==> src/rtl/bus_hold_arbiter.sv <==
`default_nettype none
// ============================================================================
// Module   : bus_hold_arbiter
// Brief    : Round-robin sharing of the 8088 local bus between NREQ masters
//            via HOLD/HLDA. Optional grant-tenure limit: HOLD_TENURE_LIMIT_EN.
// Revision : 1.0 - initial release
// ============================================================================
module bus_hold_arbiter #(
    parameter int NREQ       = 2,
    parameter int MAX_TENURE = 16
) (
    input  logic                                     CLK,
    input  logic                                     RESET,
    input  logic [NREQ-1:0]                          REQ,
    input  logic                                     HLDA,
    output logic                                     HOLD,
    output logic [NREQ-1:0]                          GNT,
    output logic [((NREQ > 1) ? $clog2(NREQ) : 1)-1:0] OWNER,
    output logic                                     BUS_LOST
);

    localparam int             c_ow   = (NREQ > 1) ? $clog2(NREQ) : 1;
    localparam logic [c_ow:0]  c_nreq = (c_ow+1)'(NREQ);

    if ((NREQ < 1) || (NREQ > 8) || (MAX_TENURE < 2) || (MAX_TENURE > 255)) begin : g_param_check
        $error("bus_hold_arbiter: parameter out of range");
    end

    typedef enum logic [2:0] {
        ST_IDLE      = 3'd0,
        ST_HOLD_WAIT = 3'd1,
        ST_GRANT     = 3'd2,
        ST_HANDOFF   = 3'd3,
        ST_RELEASE   = 3'd4
    } state_t;

    state_t            state_q, state_d;
    logic              hold_q, hold_d;
    logic [NREQ-1:0]   gnt_q, gnt_d;
    logic [c_ow-1:0]   owner_q, owner_d;
    logic [c_ow-1:0]   ptr_q, ptr_d;
    logic              lost_q, lost_d;

    logic              w_pick_found;
    logic [c_ow-1:0]   w_pick_idx;
    logic              w_others;

    function automatic logic [c_ow-1:0] next_idx(input logic [c_ow-1:0] idx);
        logic [c_ow:0] sum;
        sum = {1'b0, idx} + (c_ow+1)'(1);
        if (sum >= c_nreq) begin
            sum = sum - c_nreq;
        end
        return sum[c_ow-1:0];
    endfunction

    // First asserted request at or after the pointer, wrapping at NREQ-1.
    always_comb begin
        logic [c_ow-1:0] idx;
        idx          = ptr_q;
        w_pick_found = 1'b0;
        w_pick_idx   = ptr_q;
        for (int i = 0; i < NREQ; i++) begin
            if (!w_pick_found && REQ[idx]) begin
                w_pick_found = 1'b1;
                w_pick_idx   = idx;
            end
            idx = next_idx(idx);
        end
    end

    assign w_others = |(REQ & ~gnt_q);

`ifdef HOLD_TENURE_LIMIT_EN
    localparam logic [7:0] c_tenure_last = 8'(MAX_TENURE - 1);
    logic [7:0] tcnt_q, tcnt_d;
`endif

    always_comb begin
        state_d = state_q;
        hold_d  = hold_q;
        gnt_d   = gnt_q;
        owner_d = owner_q;
        ptr_d   = ptr_q;
        lost_d  = 1'b0;
`ifdef HOLD_TENURE_LIMIT_EN
        tcnt_d  = tcnt_q;
`endif
        case (state_q)
            ST_IDLE: begin
                hold_d = 1'b0;
                gnt_d  = '0;
                if (|REQ) begin
                    hold_d  = 1'b1;
                    state_d = ST_HOLD_WAIT;
                end
            end
            ST_HOLD_WAIT, ST_HANDOFF: begin
                gnt_d = '0;
                if (HLDA && w_pick_found) begin
                    gnt_d             = '0;
                    gnt_d[w_pick_idx] = 1'b1;
                    owner_d           = w_pick_idx;
                    state_d           = ST_GRANT;
`ifdef HOLD_TENURE_LIMIT_EN
                    tcnt_d            = 8'd0;
`endif
                end else if ((state_q == ST_HANDOFF) || !(|REQ)) begin
                    hold_d  = 1'b0;
                    state_d = ST_RELEASE;
                end
            end
            ST_GRANT: begin
`ifdef HOLD_TENURE_LIMIT_EN
                tcnt_d = (tcnt_q == 8'hFF) ? tcnt_q : tcnt_q + 8'd1;
`endif
                // Losing HLDA wins over a simultaneous request drop.
                if (!HLDA) begin
                    gnt_d   = '0;
                    hold_d  = 1'b0;
                    lost_d  = 1'b1;
                    state_d = ST_RELEASE;
                end else if (!REQ[owner_q]) begin
                    gnt_d = '0;
                    ptr_d = next_idx(owner_q);
                    if (w_others) begin
                        state_d = ST_HANDOFF;
                    end else begin
                        hold_d  = 1'b0;
                        state_d = ST_RELEASE;
                    end
                end
`ifdef HOLD_TENURE_LIMIT_EN
                // >= so a competitor arriving after saturation still preempts.
                else if ((tcnt_q >= c_tenure_last) && w_others) begin
                    gnt_d   = '0;
                    ptr_d   = next_idx(owner_q);
                    state_d = ST_HANDOFF;
                end
`endif
            end
            ST_RELEASE: begin
                hold_d = 1'b0;
                gnt_d  = '0;
                if (!HLDA) begin
                    state_d = ST_IDLE;
                end
            end
            default: begin
                hold_d  = 1'b0;
                gnt_d   = '0;
                state_d = ST_IDLE;
            end
        endcase
    end

    always_ff @(posedge CLK) begin
        if (RESET) begin
            state_q <= ST_IDLE;
            hold_q  <= 1'b0;
            gnt_q   <= '0;
            owner_q <= '0;
            ptr_q   <= '0;
            lost_q  <= 1'b0;
        end else begin
            state_q <= state_d;
            hold_q  <= hold_d;
            gnt_q   <= gnt_d;
            owner_q <= owner_d;
            ptr_q   <= ptr_d;
            lost_q  <= lost_d;
        end
    end

`ifdef HOLD_TENURE_LIMIT_EN
    always_ff @(posedge CLK) begin
        if (RESET) begin
            tcnt_q <= 8'd0;
        end else begin
            tcnt_q <= tcnt_d;
        end
    end
`endif

    assign HOLD     = hold_q;
    assign GNT      = gnt_q;
    assign OWNER    = owner_q;
    assign BUS_LOST = lost_q;

endmodule
`default_nettype wire

==> config.mk <==
export PLATFORM = asap7
export DESIGN_NAME = bus_hold_arbiter
export DESIGN_NICKNAME = d
export VERILOG_FILES = /design/src/rtl/bus_hold_arbiter.sv
export SDC_FILE = /design/constraint.sdc
export NUM_CORES = 1
export LEC_CHECK = 0
export BUFFER_PORTS_ARGS = -buffer_cell BUFx2_ASAP7_75t_R
export CORE_MARGIN = 1.2
export CORE_UTILIZATION = 45
export CORNER = WC
export DETAILED_ROUTE_END_ITERATION = 8
export GPL_TIMING_DRIVEN = 0
export PLACE_DENSITY = 0.71
export SLEW_MARGIN = 5
export SYNTH_ARGS = -nofsm -noshare
export SYNTH_HDL_FRONTEND = slang
export SYNTH_SLANG_ARGS = --single-unit
==> constraint.sdc <==
# times in ps, capacitances in fF
create_clock -name CLK -period 420 [get_ports CLK]
set_clock_uncertainty 5 [all_clocks]
set_input_delay 21 -clock CLK [delete_from_list [all_inputs] [get_ports CLK]]
set_output_delay 21 -clock CLK [all_outputs]
set_load 2 [all_outputs]
# [After elaboration in Yosys (flattened, before gate mapping)]
# Cells that the tools add are included.
[op_classes] n_bitwise=4 eq_ne=11 n_lt_le_gt_ge=7 mux=33 multipliers=0 addsub=4 reduce_logical=15 shifts=0 div_mod_pow=0
[op_table] operator="two-way mux 3 bit" n=7
[op_table] operator="two-way mux 1 bit" n=19
[op_table] operator="case mux 3 bit (4 select lines)" n=1
[op_table] operator="!= test 3 bit (second input constant)" n=3
[op_table] operator="less-than comparator 1 x 2 -> 1 bit (second input constant)" n=4
[op_table] operator="!= test 2 bit (second input constant)" n=4
[op_table] operator="AND reduction 4 bit" n=2
[op_table] operator="OR reduction 2 bit" n=4
[op_table] operator="equality test 3 x 2 -> 1 bit (second input constant)" n=2
[op_table] operator="two-way mux 2 bit" n=3
[op_table] operator="adder 1 x 1 -> 2 bit (second input constant)" n=2
[op_table] operator="greater-or-equal comparator 2 bit (second input constant)" n=2
[op_table] operator="case mux 2 bit (2 select lines)" n=1
[op_table] operator="equality test 3 x 1 -> 1 bit (second input constant)" n=1
[op_table] operator="equality test 3 bit (second input constant)" n=1
[op_table] operator="logical AND 1 bit" n=3
[op_table] operator="zero test 3 bit" n=1
[op_table] operator="case mux 1 bit (3 select lines)" n=1
[op_table] operator="AND reduction 3 bit" n=1
[op_table] operator="bitwise AND 2 bit" n=1
[op_table] operator="zero test 1 bit" n=2
[op_table] operator="inverter 1 bit" n=2
[op_table] operator="inverter 2 bit" n=1
[op_table] operator="AND reduction 2 bit" n=1
[op_table] operator="4 further kinds" n=5
[totals] out_inout_bits=5 mem_count=0 rom_bits=0 mem_bits_rw=0 register_bits=9 word_cells=80 latch_bits=0

# [Longest topological paths before layout]
# Gate-level depths: netlist (run 1).
[logic_depth] ltp_word=13 ltp_mapped=7

# [Least setup slack after synthesis (run 1)]
# Ideal clock, no wire load.
[synth_timing] kind="flip-flop to flip-flop" startpoint="reg state_q[2]" endpoint="reg state_q[2]" setup_ps=7.9 t_arrival_ps=368.5 t_required_ps=407.1 setup_slack_ps=38.6 path_buffers=1 path_stages_with_launch=7 path_cell_list="DFFHQNx1 -> NAND2x2 -> NOR2x1 -> AO32x1 -> OR4x1 -> OA211x2 -> BUFx6f"
[synth_via] elab_chain_cells=4
[synth_rtl] element="start: declaration" line="37" text="state_t state_q, state_d;"
[synth_rtl] element="start signal: assignment" line="166" text="state_q <= state_d;"
[synth_rtl] element="equality test 3 x 2 -> 1 bit or equality test 3 x 1 -> 1 bit (tied branches)" line="89, 108"
[synth_rtl] element="OR reduction 2 bit or logical OR 1 bit (tied branches)" line="89, 108"
[synth_rtl] element="!= test 3 bit (no line)"
[synth_rtl] element="AND reduction 4 bit (no line)"
# Several ways; a longest one is shown, not always the timed one.
# A chain may end at the register's enable or synchronous reset.

# [Worst setup path after layout (run 1)]
# Same ends and word-level chain as after synthesis.

==> impl_results.md, run 1 <==
* Status: completed
* Syn_area_per_cell at 0.118 um2
* WP data arrival at 450 ps
* Register area share after synthesis at 30.4%
* Clk slew on worst S/H paths at 28 ps
* Clk sinks at 9
* Worst path max stage delay at 121 ps
* Slew Limit Fails at 0
* First-pass GRT wire length at 259 um
* Hold Path End: BUS_LOST
* Die H at 6.78 um
* Largest net degree at the start of global routing at 9
* Compound-Gate Fraction of Synth Area at 25.6%
* Antenna Violating Nets Remaining at 0
* Reg2reg end: state_q[2]
* Async SR Flop Fraction at 0%
* Largest family of logic cells by synthesized area: simple AND/OR/NAND/NOR gates
* Type of origin of the critical path: flop
* Synth Cell Area at 8.65 um2
* DR WL/cell at 1.26 um
* Clk root buf: BUFx2
* Crit path time final at 396 ps
* Die area at 46.0 um2
* Total negative slack at 0 ps
* Top cell type by total area after synthesis: DFFHQNx1
* Ys Warns at 1
* M4 wire len at 15 um
* Post-synth top area share at 30.4%
* Lkg Pwr at 129 nW
* Crit path cell chain: NAND2x2 -> NOR2x1 -> AO32x1 -> OR4x1 -> OA211x2 -> BUFx6f
* M2 wire length at 57 um
* Synthesis-to-finish area growth at 21.9%
* Hold Crit Class: in2reg
* ANT cells at 0
* Req. time, crit path at 473 ps
* Crit Path Max Fanout at 6
* Worst hold start: HLDA
* DPL Wire Length at 113 um
* Worst Hold Depth at 4
* Via density at 5.67
* Buffers and inverters on the worst path at 1
* Yosys cell types at 26
* Grt total ovfl at 0
* Number of global-route vias before repair at 628
* Worst-Margin Slew at 111 ps
* Initial drt markers at 15
* Top post-synthesis cells by count: 11 x INVx1, 9 x DFFHQNx1, 6 x AND2x2, 6 x AO21x1, 5 x NAND2x1
* Layout Nets at 93
* XOR/XNOR Fraction of Synth Area at 0%
* Area share of fa/ha/maj cells after synthesis at 1.52%
* Boundary pin count at 10
* FF-to-FF path depth at 6
* CTS tree: done
* H-tree Lvls at 1
* Simple-Gate Fraction of Synth Area at 27.5%
* # setup viols final at 0
* Reg2reg setup slack at 24 ps
* Clock Latency Late Sink at 57 ps
* Delay-heaviest family, CP: simple AND/OR/NAND/NOR gates
* Fin. Hold Viols at 0
* VDD IR max at 2.98 mV
* Most numerous cell in the Yosys netlist: INVx1
* Starting Density at 49.4%
* Fmax achieved at 2520 MHz
* # rows at 15
* Post-CTS Setup Bufs at 0
* DRT Wirelength at 148 um
* Final Total Pwr at 0.000108 W
* Rel. slew slack at 65.4%
* Top post-synthesis cells by area: DFFHQNx1 30%, AND2x2 6.1%, AO21x1 6.1%
* Total GRT Usage at 4.63%
* Final period utilization at 94.4%
* Critical-path top delay cell: DFFHQNx1
* Reg2Reg Launch Point: state_q[2]
* DRC at 0
* Share of cells above drive strength 1 at 41.4%
* Num CTS Buffers at 3
* RSZ-0062 raised after global routing: no
* Worst Setup End Kind: flop
* Mapped Cells at 73
* Max Cap Violations at 0
* RePlAce Congestion at 0.464
* Crit Path Class: reg2reg
* Seq cells post-synth at 9
* Port bufs at 7
* WL M3 at 69 um
* Power Density at 10200 mW/mm2
* Post-cts gate resize count at 0
* Core area at 17.5 um2
* Die W at 6.78 um
* Top FF cell, synth: DFFHQNx1
* Drt first pass iters at 2
* Number of fillers in the final layout at 104
* Via count at 663
* Max Root-Sink Buffers at 2
* Syn Nets at 78
==> worst max path at each step <==
| stage | start | to | slack, ps | depth (start not counted) |
|---|---|---|---|---|
| final | state_q[2] | state_q[2] | 24 | 6 |
| after global routing | state_q[2] | state_q[2] | 13 | 6 |
| after CTS | state_q[2] | state_q[2] | 25 | 6 |
| after detailed placement | state_q[2] | state_q[2] | 27 | 6 |
| after global placement | state_q[2] | state_q[2] | 25 | 6 |
| after floorplan | state_q[2] | state_q[2] | 39 | 6 |
==> layer usage <==
layer / global-route usage, % / part of all wire [%]
M7: 0 / 0
M6: 0 / 0
M5: 2.08 / 4.1
M2: 9.95 / 39
M3: 8.74 / 47
M4: 1.92 / 10
==> tightest hold or removal path: stages <==
cell	delay [ps]
BUFx2	20
BUFx6f	25
OR4x1	23
INVx1	10
==> repair_timing <==
item                       CTS  global route
hold buffers                 3             0
hold endpoints to repair     3             0
setup endpoints to repair    0             0
==> state kept, by name, summed over array words and instances, names as in the netlist <==
| register | flops |
|---|---|
| GNT | 2 |
| HOLD | 1 |
| BUS_LOST | 1 |
| OWNER | 1 |
| state_q | 3 |
| ptr_q | 1 |
==> placed cells by master (no fill, tap or decap), types with 2 or more instances in the layout <==
master,n
AND2x2,6
NAND2x1,5
DFFHQNx1,9
BUFx6f,3
NOR3x1,2
NOR2x1,2
OR4x1,3
AOI21x1,3
INVx1,11
OR3x1,2
AO32x1,2
AND3x1,2
OA211x2,4
AO21x1,6
BUFx2,16
==> power breakdown <==
part           internal [W]   total, W  switching, W
combinational     0.0000302  0.0000537     0.0000234
sequential        0.0000312  0.0000392    0.00000793
clock            0.00000749  0.0000148    0.00000726
==> logic make-up after synthesis <==
kind of cell,count (synthesis)
buf+inv,19
compound gates,20
fa+ha+maj,1
simple gates,24
flops,9
==> stage by stage <==
stage               area, um2  worst slack [ps]  utilization [%]  std cells  hold slack [ps]
floorplan                8.65              38.6                -         73             39.0
global placement         10.0              24.6             57.3        110             45.3
detailed placement       10.0              26.9             57.3        110             44.7
CTS                      10.5              24.8             60.3        117             15.1
global route             10.5              12.8             60.3        117             16.9
finish                   10.5              23.6             60.3        117             16.0
==> final cells by class <==
class | instances | area, um2 | share of cell area [%]
Inverter | 13 | 0.627 | 5.95
Tap cell | 30 | 0.875 | 8.30
Multi-Input combinational cell | 45 | 4.72 | 44.8
Timing Repair Buffer | 10 | 0.729 | 6.92
Buffer | 6 | 0.671 | 6.36
Sequential cell | 9 | 2.62 | 24.9
Clock buffer | 4 | 0.292 | 2.77
Note: power is estimated with default switching activity, not from simulation.
==> run 2, diff against run 1 <==
==> constraint.sdc (replaced) <==
# times in ps, capacitances in fF
create_clock -name CLK -period 373 [get_ports CLK]
set_clock_uncertainty 5 [all_clocks]
set_input_delay 37.3 -clock CLK [delete_from_list [all_inputs] [get_ports CLK]]
set_output_delay 37.3 -clock CLK [all_outputs]
set_load 2 [all_outputs]
==> run 2 against run 1 <==
Die area stayed put. Critical path type unchanged. Non-clock buffer count is 1 higher. Setup slack worse by 7.9 ps. Sequential share of layout area is 0.44 points lower. Cell count is 0.85% higher. Critical path depth stayed put. Largest power group unchanged. Critical endpoint unchanged. Register-to-register slack worse by 8 ps. Utilization is 1.4 points higher. Worst hold slack worse by 7.4 ps. Fmax is 11% higher.
==> impl_results.md, run 2 (synthesized netlist as in run 1, its figures left out) <==
* Status: completed
* Largest Register: state_q
* ANT cells at 0 (unchanged)
* Starting Density at 49.4% (unchanged)
* Die area at 46.0 um2 (unchanged)
* M4 wire len at 16 um (+6.7%)
* # rows at 15 (unchanged)
* Lkg Pwr at 133 nW (+3.6%)
* Most frequent cells in the layout: 15 x BUFx2, 11 x INVx1, 8 x DFFHQNx1
* First-pass GRT wire length at 266 um (+2.7%)
* Fin cells at 118 (+0.85%)
* Number of global-route vias before repair at 662 (+5.4%)
* Power Density at 11900 mW/mm2 (+16%)
* Initial drt markers at 14 (-1)
* Layout Nets at 94 (+1.1%)
* Via count at 693 (+4.5%)
* WP data arrival at 406 ps (-44 ps)
* Rel. slew slack at 80.1% (+15 points)
* Placed Cells at 110 (unchanged)
* Largest net degree at the start of global routing at 9 (unchanged)
* Clk root buf: BUFx2
* Crit path time final at 357 ps (-39.1 ps)
* Reg2reg setup slack at 16 ps (-8 ps)
* Drt first pass iters at 2 (unchanged)
* Switch Pwr at 0.0000447 W (+16%)
* Worst-Margin Slew at 63.8 ps (-46.9 ps)
* Boundary pin count at 10 (unchanged)
* Final period utilization at 95.8% (+1.4 points)
* Sw Ratio at 35.0% (-0.88 points)
* Clk slew on worst S/H paths at 27 ps (about the same)
* Post-route cell area at 10.8 um2 (+2.4%)
* Number of flip-flops in the largest register at 3 (unchanged)
* # setup viols final at 0 (unchanged)
* CTS tree: done
* Commonest non-fill, non-tap cell in the layout: BUFx2
* VDD IR max at 3.15 mV (+5.9%)
* Hold Crit Class: in2reg
* Clock Latency Late Sink at 57 ps (about the same)
* DR WL/cell at 1.25 um (-0.85%)
* Port bufs at 7 (unchanged)
* RePlAce Congestion at 0.455 (-2.0%)
* Num CTS Buffers at 3 (unchanged)
* Share of cells above drive strength 1 at 43.2% (+1.8 points)
* Fin. Hold Viols at 0 (unchanged)
* DRC at 0 (unchanged)
* Type of origin of the critical path: flop
* Max Cap Violations at 0 (unchanged)
* Fmax achieved at 2800 MHz (+11%)
* Worst hold start: HLDA
* H-tree Lvls at 1 (unchanged)
* WL M3 at 68 um (-1.4%)
* Crit Path Max Fanout at 4 (-2)
* Core area at 17.5 um2 (unchanged)
* Die W at 6.78 um (unchanged)
* P_int at 0.0000831 W (+21%)
* FF-to-FF path depth at 6 (unchanged)
* Hold Path End: BUS_LOST
* Reg2reg end: state_q[2]
* DRT Wirelength at 148 um (unchanged)
* Total GRT Usage at 4.76% (+0.13 points)
* Via density at 5.87 (+3.6%)
* M2 wire length at 57 um (unchanged)
* Synthesis-to-finish area growth at 24.8%
* Worst Setup End Kind: flop
* Worst Hold Depth at 3 (-1)
* Sequential share of power at 31.7% (-4.7 points)
* Slew Limit Fails at 0 (unchanged)
* Reg2Reg Launch Point: state_q[2]
* Total negative slack at 0 ps (unchanged)
* Die H at 6.78 um (unchanged)
* Crit Path Class: reg2reg
* Max Root-Sink Buffers at 2 (unchanged)
* Number of fillers in the final layout at 108 (+3.8%)
* Grt total ovfl at 0 (unchanged)
* DPL Wire Length at 115 um (+1.3%)
* RSZ-0062 raised after global routing: no
* Share of total power in the clock network at 12.6% (-1.1 points)
* Post-DP Area at 10.1 um2 (+0.58%)
* Req. time, crit path at 422 ps (-51 ps)
* Clk sinks at 9 (unchanged)
* Logic gate share of total power at 55.8% (+5.9 points)
* Antenna Violating Nets Remaining at 0 (unchanged)
-- run 2: final cells by class --
class	count	area (um2)	area share, %
Multi-Input combinational cell	45	4.78	44.3
Tap cell	30	0.875	8.11
Timing Repair Buffer	13	1.18	10.9
Clock buffer	4	0.292	2.70
Sequential cell	9	2.64	24.5
Buffer	4	0.379	3.51
Inverter	13	0.642	5.95
-- run 2: how the worst max path moves through the flow --
stage,cells after the start,endpoint,startpoint
after floorplan,6,state_q[2],state_q[2]
after global placement,6,state_q[2],state_q[2]
after detailed placement,6,state_q[2],state_q[2]
after CTS,6,state_q[2],state_q[2]
after global routing,6,state_q[2],state_q[2]
final,6,state_q[2],state_q[2]
-- run 2: power by group through the flow --
stage                     clock network, W  logic [W]  registers, W
final                            0.0000161  0.0000713     0.0000405
after floorplan                          0  0.0000541     0.0000439
after detailed placement                 0  0.0000603     0.0000453
after global routing             0.0000174  0.0000749     0.0000410
after CTS                        0.0000162  0.0000712     0.0000407
after global placement                   0  0.0000604     0.0000455
-- run 2: repair_timing --
item	in CTS	in global routing
setup buffers	5	0
hold buffers	1	0
gates resized for setup	2	0
endpoints found under the setup margin	2	0
hold endpoints to repair	2	0
-- run 2: per-stage QoR --
stage | hold slack, ps | utilization [%] | setup slack (ps) | power [W]
final | 8.63 | 61.7 | 15.7 | 0.000128
after global routing | 7.84 | 61.7 | 6.35 | 0.000133
after CTS | 8.82 | 61.7 | 15.4 | 0.000128
after detailed placement | 60.8 | 57.7 | -19.3 | 0.000106
after global placement | 60.6 | 57.7 | -23.4 | 0.000106
after floorplan | 55.3 | - | -4.25 | 0.0000980
-- run 2: per-layer routing --
metal | GRT usage, % | part of all wire [%] | vias up
M7 | 0 | 0 | -
M6 | 0 | 0 | 0
M5 | 2.17 | 4.1 | 0
M4 | 2.40 | 11 | 9
M3 | 8.88 | 46 | 43
M2 | 9.90 | 39 | 365
M1 | - | - | 276
-- run 2: worst max-delay path, stage by stage, from the launching register on --
cell,delay (ps)
DFFHQNx2,102
BUFx6f,36
NAND2x2,23
NOR2x1,27
AO32x1,48
OR4x1,56
OA211x2,57
==> run 3, diff against run 2 <==
Settings changed: CORE_UTILIZATION 45 to 54, PLACE_DENSITY 0.71 to 0.81.
==> run 3 against run 2 <==
Cell area down 1.1%. Clock power increased by 3%. Cell count fell by 2.5%. Via count rose by 1.7%. Non-clock buffer count shrank 1. Worst hold slack got worse by 0.46 ps. Setup slack lost 1.5 ps. Global-route usage increased by 0.56 points. Clock-buffer cell count unchanged. Power decreased by 0.82%. Routed wire length is 13% higher. Combinational power down 4.9%. Critical path type unchanged. Largest cell class unchanged. Largest power group unchanged.
==> impl_results.md, run 3 (synthesized netlist as in run 1, its figures left out) <==
* VDD IR max at 2.41 mV (-23%)
* Synthesis-to-finish area growth at 23.4%
* Fmax achieved at 2790 MHz (-0.41%)
* Reg2Reg Launch Point: state_q[2]
* First-pass GRT wire length at 281 um (+5.6%)
* Worst hold start: HLDA
* Sw Ratio at 36.3% (+1.4 points)
* DRC at 0 (unchanged)
* Power Density at 11900 mW/mm2 (+0.26%)
* Boundary pin count at 10 (unchanged)
* Sequential share of power at 33.6% (+1.9 points)
* DRT Wirelength at 167 um (+13%)
* Final Total Pwr at 0.000127 W (-0.82%)
* WL M3 at 83 um (+22%)
* Switch Pwr at 0.0000461 W (+3.1%)
* Lkg Pwr at 131 nW (-2.2%)
* Total negative slack at 0 ps (unchanged)
* Type of origin of the critical path: flop
* RePlAce Congestion at 0.474 (+4.3%)
* M4 wire len at 11 um (-31%)
* M2 Use GR at 11.2% (+1.3 points)
* Starting Density at 58.0% (+8.6 points)
* Most frequent cells in the layout: 16 x BUFx2, 11 x INVx1, 8 x DFFHQNx1
* Crit Path Class: reg2reg
* Via count at 705 (+1.7%)
* Number of flip-flops in the largest register at 3 (unchanged)
* Initial drt markers at 7 (-7)
* # setup viols final at 0 (unchanged)
* Reg2reg setup slack at 14 ps (about the same)
* Final hold slack at 8.18 ps (-0.456 ps)
* Reg2reg end: state_q[2]
* Fin. Hold Viols at 0 (unchanged)
* Clk sinks at 9 (unchanged)
* Share of total power in the clock network at 13.0% (+0.4 points)
* RSZ-0062 raised after global routing: no
* Crit path time final at 359 ps (+1.48 ps)
* Crit Path Max Fanout at 5 (+1)
* Max Cap Violations at 0 (unchanged)
* Worst Hold Depth at 3 (unchanged)
* ANT cells at 0 (unchanged)
* P_int at 0.0000807 W (-2.9%)
* Layout Nets at 93 (-1.1%)
* Clk slew on worst S/H paths at 29 ps (+2 ps)
* Hold Crit Class: in2reg
* Final period utilization at 96.2% (+0.40 points)
* Grt total ovfl at 0 (unchanged)
* Via density at 6.13 (+4.4%)
* Largest net degree at the start of global routing at 9 (unchanged)
* Finished Core Util at 71.6% (+10 points)
* Share of cells above drive strength 1 at 43.7% (+0.50 points)
* Number of global-route vias before repair at 682 (+3.0%)
* Clk root buf: BUFx2
* Grt M4 use at 2.14% (-0.26 points)
* CTS tree: done
* Grt M3 use at 10.7% (+1.8 points)
* M2 wire length at 68 um (+19%)
* Largest Register: state_q
* H-tree Lvls at 1 (unchanged)
* Worst Setup End Kind: flop
* Hold Path End: BUS_LOST
* GR peak layer: M2
* FF-to-FF path depth at 5 (-1)
* Logic gate share of total power at 53.4% (-2.4 points)
* Fin cells at 115 (-2.5%)
* DPL Wire Length at 116 um (+0.61%)
* Placed Cells at 108 (-1.8%)
* Number of fillers in the final layout at 84 (-22%)
* Worst-Margin Slew at 75.0 ps (+11.2 ps)
* Req. time, crit path at 424 ps (+2 ps)
* Commonest non-fill, non-tap cell in the layout: BUFx2
* Slew Limit Fails at 0 (unchanged)
* Die H at 6.40 um (-5.6%)
* Core area at 14.9 um2 (-15%)
* # rows at 14 (-1)
* Rel. slew slack at 76.6% (-3.5 points)
* Port bufs at 7 (unchanged)
* Die area at 41.0 um2 (-11%)
* Antenna Violating Nets Remaining at 0 (unchanged)
* Num CTS Buffers at 3 (unchanged)
* WP data arrival at 409 ps (+3 ps)
* Clock Latency Late Sink at 58 ps (about the same)
* DR WL/cell at 1.45 um (+16%)
* Max Root-Sink Buffers at 2 (unchanged)
* Total GRT Usage at 5.32% (+0.56 points)
* Drt first pass iters at 2 (unchanged)
* Die W at 6.40 um (-5.6%)
* Status: completed
-- run 3: through the flow --
| stage | cell area (um2) | worst slack (ps) |
|---|---|---|
| after floorplan | 8.70 | -4.25 |
| after global placement | 10.0 | -20.2 |
| after detailed placement | 10.0 | -19.9 |
| after CTS | 10.7 | 4.26 |
| after global routing | 10.7 | 8.59 |
| final | 10.7 | 14.2 |
-- run 3: critical path, cell delays in order, from the launching register on --
cell,delay [ps]
DFFHQNx2,122
BUFx3,45
AND2x4,31
AND3x4,37
OR4x1,56
OA211x2,58
-- run 3: how the worst max path moves through the flow --
stage          slack (ps)  cells after the start  startpoint          to
2_1_floorplan          -4                      6  state_q[2]  state_q[2]
3_3_place_gp          -20                      6  state_q[2]  state_q[2]
3_5_place_dp          -20                      6  state_q[2]  state_q[2]
4_1_cts                 4                      6  state_q[2]  state_q[1]
5_1_grt                 9                      5  state_q[2]  state_q[2]
6_report               14                      5  state_q[2]  state_q[2]
-- run 3: layout make-up --
class	count	area (um2)	share of cell area, %
Buffer	4	0.379	3.55
Tap cell	28	0.816	7.65
Sequential cell	9	2.64	24.7
Timing Repair Buffer	12	0.962	9.02
Clock buffer	4	0.292	2.73
Multi-Input combinational cell	45	4.96	46.4
Inverter	13	0.627	5.87
-- run 3: what timing repair did --
action                     CTS  global route
setup buffers                4             0
pin swaps                    3             2
setup endpoints to repair    2             1
gates resized for setup      3             2
hold endpoints to repair     2             0
hold buffers                 1             0
-- run 3: metal layers --
metal	vias up	share of wire, %
M1	274	-
M2	376	41
M3	39	50
M4	16	6.6
M5	0	2.4
M6	0	0
M7	-	0
-- run 3: power groups by stage --
stage	combinational, W	clock [W]	sequential (W)
2_1_floorplan	0.0000541	0	0.0000439
3_3_place_gp	0.0000602	0	0.0000452
3_5_place_dp	0.0000604	0	0.0000451
4_1_cts	0.0000672	0.0000162	0.0000425
5_1_grt	0.0000708	0.0000174	0.0000429
6_report	0.0000678	0.0000166	0.0000426
